File: src/rtl/mem_port_arbiter.sv
// Round-robin arbiter sharing one memory read port between a cache and a store buffer.
// Optional WAIT timeout (rdata=0, err_o pulse) is enabled by defining ARB_TIMEOUT_EN.
module mem_port_arbiter #(
  parameter int unsigned ADDR_W         = 32,
  parameter int unsigned DATA_W         = 32,
  parameter int unsigned TIMEOUT_CYCLES = 16
) (
  input  logic              clk,
  input  logic              reset,
  input  logic              cache_req_i,
  input  logic [ADDR_W-1:0] cache_addr_i,
  output logic              cache_gnt_o,
  output logic              cache_rvalid_o,
  output logic [DATA_W-1:0] cache_rdata_o,
  input  logic              strBuf_req_i,
  input  logic [ADDR_W-1:0] strBuf_addr_i,
  output logic              strBuf_gnt_o,
  output logic              strBuf_rvalid_o,
  output logic [DATA_W-1:0] strBuf_rdata_o,
  output logic              mem_req_o,
  output logic [ADDR_W-1:0] mem_addr_o,
  input  logic              mem_wait_i,
  input  logic              mem_ready_i,
  input  logic [DATA_W-1:0] mem_data_i,
  output logic              err_o,
  output logic [1:0]        outState
);

  typedef enum logic [1:0] {
    StIdle  = 2'd0,
    StIssue = 2'd1,
    StWait  = 2'd2,
    StResp  = 2'd3
  } state_e;

  state_e            state_q;
  logic              win_strbuf_q;   // owner of the in-flight transaction
  logic              prio_strbuf_q;  // store buffer wins the next tie
  logic              mem_req_q;
  logic [ADDR_W-1:0] mem_addr_q;
  logic              cache_gnt_q;
  logic              strbuf_gnt_q;
  logic              cache_rvalid_q;
  logic              strbuf_rvalid_q;
  logic [DATA_W-1:0] cache_rdata_q;
  logic [DATA_W-1:0] strbuf_rdata_q;
  logic              pick_strbuf;

  // mem_wait_i is status only and has no effect on sequencing.
  logic unused_cfg;
  assign unused_cfg = mem_wait_i | (TIMEOUT_CYCLES == 0);

  assign pick_strbuf = strBuf_req_i & (~cache_req_i | prio_strbuf_q);

`ifdef ARB_TIMEOUT_EN
  localparam int unsigned CntW = (TIMEOUT_CYCLES > 1) ? $clog2(TIMEOUT_CYCLES) : 1;

  logic [CntW-1:0] wait_cnt_q;
  logic            err_q;
  logic            timeout;

  assign timeout = (wait_cnt_q == CntW'(TIMEOUT_CYCLES - 1));
  assign err_o   = err_q;
`else
  assign err_o   = 1'b0;
`endif

  always_ff @(posedge clk) begin
    if (reset) begin
      state_q         <= StIdle;
      win_strbuf_q    <= 1'b0;
      prio_strbuf_q   <= 1'b0;
      mem_req_q       <= 1'b0;
      mem_addr_q      <= '0;
      cache_gnt_q     <= 1'b0;
      strbuf_gnt_q    <= 1'b0;
      cache_rvalid_q  <= 1'b0;
      strbuf_rvalid_q <= 1'b0;
      cache_rdata_q   <= '0;
      strbuf_rdata_q  <= '0;
`ifdef ARB_TIMEOUT_EN
      wait_cnt_q      <= '0;
      err_q           <= 1'b0;
`endif
    end else begin
      mem_req_q       <= 1'b0;
      cache_gnt_q     <= 1'b0;
      strbuf_gnt_q    <= 1'b0;
      cache_rvalid_q  <= 1'b0;
      strbuf_rvalid_q <= 1'b0;
`ifdef ARB_TIMEOUT_EN
      err_q           <= 1'b0;
`endif
      unique case (state_q)
        StIdle: begin
          if (cache_req_i | strBuf_req_i) begin
            win_strbuf_q <= pick_strbuf;
            mem_addr_q   <= pick_strbuf ? strBuf_addr_i : cache_addr_i;
            mem_req_q    <= 1'b1;
            cache_gnt_q  <= ~pick_strbuf;
            strbuf_gnt_q <= pick_strbuf;
            state_q      <= StIssue;
          end
        end
        StIssue: begin
          state_q <= StWait;
`ifdef ARB_TIMEOUT_EN
          wait_cnt_q <= '0;
`endif
        end
        StWait: begin
          if (mem_ready_i) begin
            if (win_strbuf_q) strbuf_rdata_q <= mem_data_i;
            else              cache_rdata_q  <= mem_data_i;
            cache_rvalid_q  <= ~win_strbuf_q;
            strbuf_rvalid_q <= win_strbuf_q;
            state_q         <= StResp;
          end
`ifdef ARB_TIMEOUT_EN
          else if (timeout) begin
            if (win_strbuf_q) strbuf_rdata_q <= '0;
            else              cache_rdata_q  <= '0;
            cache_rvalid_q  <= ~win_strbuf_q;
            strbuf_rvalid_q <= win_strbuf_q;
            err_q           <= 1'b1;
            state_q         <= StResp;
          end else begin
            wait_cnt_q <= wait_cnt_q + CntW'(1);
          end
`endif
        end
        StResp: begin
          prio_strbuf_q <= ~win_strbuf_q;
          state_q       <= StIdle;
        end
        default: state_q <= StIdle;
      endcase
    end
  end

  assign cache_gnt_o     = cache_gnt_q;
  assign strBuf_gnt_o    = strbuf_gnt_q;
  assign cache_rvalid_o  = cache_rvalid_q;
  assign strBuf_rvalid_o = strbuf_rvalid_q;
  assign cache_rdata_o   = cache_rdata_q;
  assign strBuf_rdata_o  = strbuf_rdata_q;
  assign mem_req_o       = mem_req_q;
  assign mem_addr_o      = mem_addr_q;
  assign outState        = state_q;

endmodule

File: config.mk
export PLATFORM = asap7
export DESIGN_NAME = mem_port_arbiter
export DESIGN_NICKNAME = d
export VERILOG_FILES = /design/src/rtl/mem_port_arbiter.sv
export SDC_FILE = /design/constraint.sdc
export NUM_CORES = 1
export LEC_CHECK = 0
export BUFFER_PORTS_ARGS = -buffer_cell BUFx2_ASAP7_75t_R
export CORE_MARGIN = 2
export CORE_UTILIZATION = 50
export CORNER = TC
export DETAILED_ROUTE_END_ITERATION = 8
export PLACE_DENSITY_LB_ADDON = 0.12
export RECOVER_POWER = 50
export SYNTH_ARGS = -nofsm -noshare
export SYNTH_HDL_FRONTEND = slang
export SYNTH_SLANG_ARGS = --single-unit
export TNS_END_PERCENT = 50
File: constraint.sdc
# times in ps, capacitances in fF
create_clock -name clk -period 240 [get_ports clk]
set_input_delay 12 -clock clk [delete_from_list [all_inputs] [get_ports clk]]
set_output_delay 12 -clock clk [all_outputs]
set_load 2 [all_outputs]
* Word level (Yosys, flattened, before mapping)
Index checks and enable logic that the tools add are counted.
Operators by class: equality and inequality tests 5, reduce and logical (&&, ||, !) cells 8, bitwise operators 10, mux-type cells 5
Operator list (count):
- two-way mux 32 bit | 1
- case mux 2 bit (4 select lines) | 1
- inverter 1 bit | 7
- AND reduction 3 bit | 2
- OR reduction 3 bit | 2
- == test 2 bit, second input constant | 2
- two-way mux 2 bit | 2
- != test 2 bit, second input constant | 2
- AND reduction 2 bit | 2
- == test 2 x 1 -> 1 bit, second input constant | 1
- zero test 2 bit | 1
- bitwise OR 1 bit | 2
- OR reduction 2 bit | 1
- AND 1 bit | 1
- two-way mux 1 bit | 1
Word-level totals: bits of input ports 102, register bits 105, output and inout bits 104, word-level logic and storage cells 39

* Depth between registers and ports, before layout
depth after elaboration 4, gate-level depth with buffers 6

* Worst setup path before layout
No wires, ideal clock.
path type register -> register, from register state_q[1], in the netlist outState[1], to register mem_addr_q[0], in the netlist mem_addr_o[0], setup slack 19.9 ps, library setup time 20.3 ps, period minus slack after synthesis 220.1 ps, required time 219.7 ps, data arrival time 199.9 ps, stages on the path, launching flop included 5, buffers on the path 2, cell sequence DFFHQNx1 -> BUFx2 -> AND3x1 -> BUFx2 -> AO221x2
Between the ends: cells in the longest elaborated chain, start to end 2
Ends and longest elaborated chain:
- start, declared | line 36 | state_e state_q;
- start signal, assigned | line 70 | state_q <= StIdle;
- start signal, assigned | line 102 | state_q <= StIssue;
- start signal, assigned | line 106 | state_q <= StWait;
- zero test 2 bit | line 94 | unique case (state_q)
- AND reduction 2 bit (no line)
- end signal, assigned | line 98 | mem_addr_q <= pick_strbuf ? strBuf_addr_i : cache_addr_i;
- end, declared | line 40 | logic [ADDR_W-1:0] mem_addr_q;
Every way passes these cells. A chain may end at the register's enable or synchronous reset.

* Worst setup path after layout
from register state_q[1], in the netlist outState[1], to register mem_addr_q[30], in the netlist mem_addr_o[30]
Same word-level chain as after synthesis.

==> impl_metrics.yaml <==
setup_path:
  critical_path.cell_chain: "OA211x2 > BUFx6f > NOR3x1 > AO221x2 > BUFx2"
  arrival_ps: 290
  critPathBufInv: 2
  critPathKind: "reg2reg"
  cp_data_required_time_ps: 295
  path_max_fanout: 10
  cpLargestDelayFamily: "compound AO/OA/AOI/OAI gates"
  worstSetupStartpointType: "flop"
  max_stage_delay_ps: 73
  slowest_stage: "DFFHQNx1"
  critPathCaptureType: "flop"
cts:
  clk_pin_slew_ps: 31
  root_buffer: "BUFx4"
  cts.sinks: 105
  cts_tree: "done"
  cts_buffers: 9
  clock_latency_ps: 67
  htree_num_levels: 3
  postCtsResizedCells: 0
  cts.path.max_buffers: 2
place:
  io_buffers: 203
  dp_hpwl_mm: 1.44
  gp_congestion: 0.578
route:
  avgRoutedWirePerCell_um: 2.26
  via_count: 6531
  viasPerCell: 7.05
  wl_mm: 2.10
  dr.pass1.iters: 4
  antenna_left: 0
  drc_errors: 0
  drtIter0Drc: 266
sta:
  fin_crit_ps: 234
  hold_slack_ps: 4.67
  worst_pin_slew_ps: 142
  timing.final.crit_share_pct: 97.7
  hold_violations: 0
  tns_ps: 0
  finClkSkew_ps: 5.54
  rsz0062_at_grt: "false"
  finalSetupViolations: 0
  final-max-slew-violation-count: 0
  maxSlewHeadroom_pct: 55.5
  fmax_ghz: 4.27
global_route:
  gr-usage-all-layers_pct: 9.54
  grt_max_degree: 70
  grt_pass1_wl_mm: 3.09
  first_global_vias: 5974
  grt.overflow.total: 0
hold_path:
  hold_path_class: "in2reg"
synth:
  ys_seq_area_share_pct: 43.1
  synthCells: 514
  yosysTopAreaCellShare_pct: 43.1
  syn_nets: 616
  synth_cell_type_count: 28
  yosysWarningCount: 1
  netlist_area_um2: 71.1
  synth_area_leaders: "DFFHQNx1 43%, OA211x2 16%, NOR3x1 7.2%"
  synth_top_area_cell: "DFFHQNx1"
  ys_ff_latch: 105
  syn_area_per_cell_um2: 0.138
outcome:
  status: "complete, no violations"
floorplanning:
  start_util_pct: 51.8
  die_h_um: 15.9
  rows: 43
  io_pins: 206
  core_area_um2: 137
  die_x_um: 15.9
  die_area_um2: 254
power_and_ir_drop:
  p_leak_nw: 91.2
  power_density_nw_per_um2: 13300
  ir_worst_vdd_uv: 6120
cells_and_area:
  post_route_cells_drive_above_1_share_pct: 61.8
  diodes: 0
  layout_commonest_cell: "BUFx2"
  most-common-layout-cells: "338 x BUFx2, 105 x INVx1, 105 x DFFHQNx1, 98 x OA211x2, 33 x OR3x1"
  syn_to_final_growth_pct: 37.2
  num-nets-final: 938
  fill_cells: 702
run:
  maxCapViolCount: 0
[routing by layer]
| layer | vias up | track usage [%] | wire length (um) |
|---|---|---|---|
| M1 | 2459 | - | - |
| M4 | 119 | 5.16 | 337 |
| M3 | 574 | 18.1 | 933 |
| M2 | 3379 | 19.8 | 690 |
| M6 | 0 | 0 | 0 |
| M7 | - | 0 | 0 |
| M5 | 0 | 3.82 | 137 |
[stage by stage]
| stage | setup WS, ps | instance area (um^2) | std cells | utilization (%) | total power (W) |
|---|---|---|---|---|---|
| 3_3_place_gp | 19.0 | 85.6 | 775 | 62.3 | 0.000948 |
| 5_1_grt | 0.0936 | 97.5 | 927 | 71.0 | 0.00133 |
| 3_5_place_dp | 16.4 | 85.6 | 775 | 62.3 | 0.000951 |
| 4_1_cts | 4.37 | 96.1 | 908 | 70.0 | 0.00129 |
| 2_1_floorplan | 19.9 | 71.1 | 514 | - | 0.000871 |
| 6_report | 5.56 | 97.5 | 927 | 71.0 | 0.00130 |
[logic make-up (layout without fill, tap and decap cells)]
kind of cell	Yosys count	after routing	synth area share [%]
buf+inv	162	489	14.8
compound gates	135	135	23.9
simple gates	110	110	17.9
flops	105	105	43.1
other cells	1	1	0.0615
xor+xnor	1	1	0.226
[worst reg2reg max path, stage delays in order, from the launching register on]
cell	delay, ps
DFFHQNx1	73
OA211x2	57
BUFx6f	30
NOR3x1	18
AO221x2	26
BUFx2	18
[registers in the layout, indices dropped and copies added, names as in the netlist]
| signal | count |
|---|---|
| cache_rdata_o | 32 |
| cache_gnt_o | 1 |
| strBuf_rvalid_o | 1 |
| strBuf_rdata_o | 32 |
| win_strbuf_q | 1 |
| prio_strbuf_q | 1 |
| mem_req_o | 1 |
| cache_rvalid_o | 1 |
| outState | 2 |
| strBuf_gnt_o | 1 |
| mem_addr_o | 32 |
[timing repair]
item                                   4_1_cts  5_1_grt
setup endpoints to repair                    0        4
endpoints found under the hold margin       98       17
setup buffers                                0        2
hold buffers                               117       17
[layout make-up]
type                    instances  area [um^2]  share of cell area [%]
flip-flops and latches        105         30.6                    31.4
multi-input cells             246         29.9                    30.6
repair buffers                367         27.8                    28.5
inverters                     106         4.68                    4.80
well taps                      86         2.51                    2.57
clock buffers                  14         1.87                    1.91
clock inverters                 2        0.175                   0.179
tie cells                       1       0.0437                  0.0448
[power breakdown]
group          internal [W]  switching (W)
Clock              0.000150       0.000173
Combinational      0.000179       0.000182
Sequential         0.000585      0.0000263
[path summary, 6_finish.rpt]
kind / start / endpoint / slack, ps / depth (start not counted)
worst min register to register: mem_addr_o[5] / mem_addr_o[5] / 74 / 2
worst min-delay path: cache_addr_i[26] / mem_addr_o[26] / 5 / 3
worst max-delay path: outState[1] / mem_addr_o[30] / 6 / 5
worst max register to register: outState[1] / mem_addr_o[30] / 6 / 5
[Yosys cell counts]
library cell / instances
DFFHQNx1: 105
INVx1: 105
OA211x2: 98
OR3x1: 33
NOR3x1: 32
OR4x1: 32
BUFx2: 31
AO221x2: 29
BUFx3: 11
BUFx12f: 6
BUFx6f: 5
AND2x2: 3
AND3x1: 3
AO221x1: 3
AO21x1: 2
BUFx4f: 2
NOR2x1: 2
OA21x2: 2
AND4x1: 1
AND5x2: 1
BUFx5: 1
INVx4: 1
NAND2x1: 1
NAND2x2: 1
OAI21x1: 1
OR2x2: 1
TIELOx1: 1
XOR2x2: 1
(Power assumes the default switching activity.)
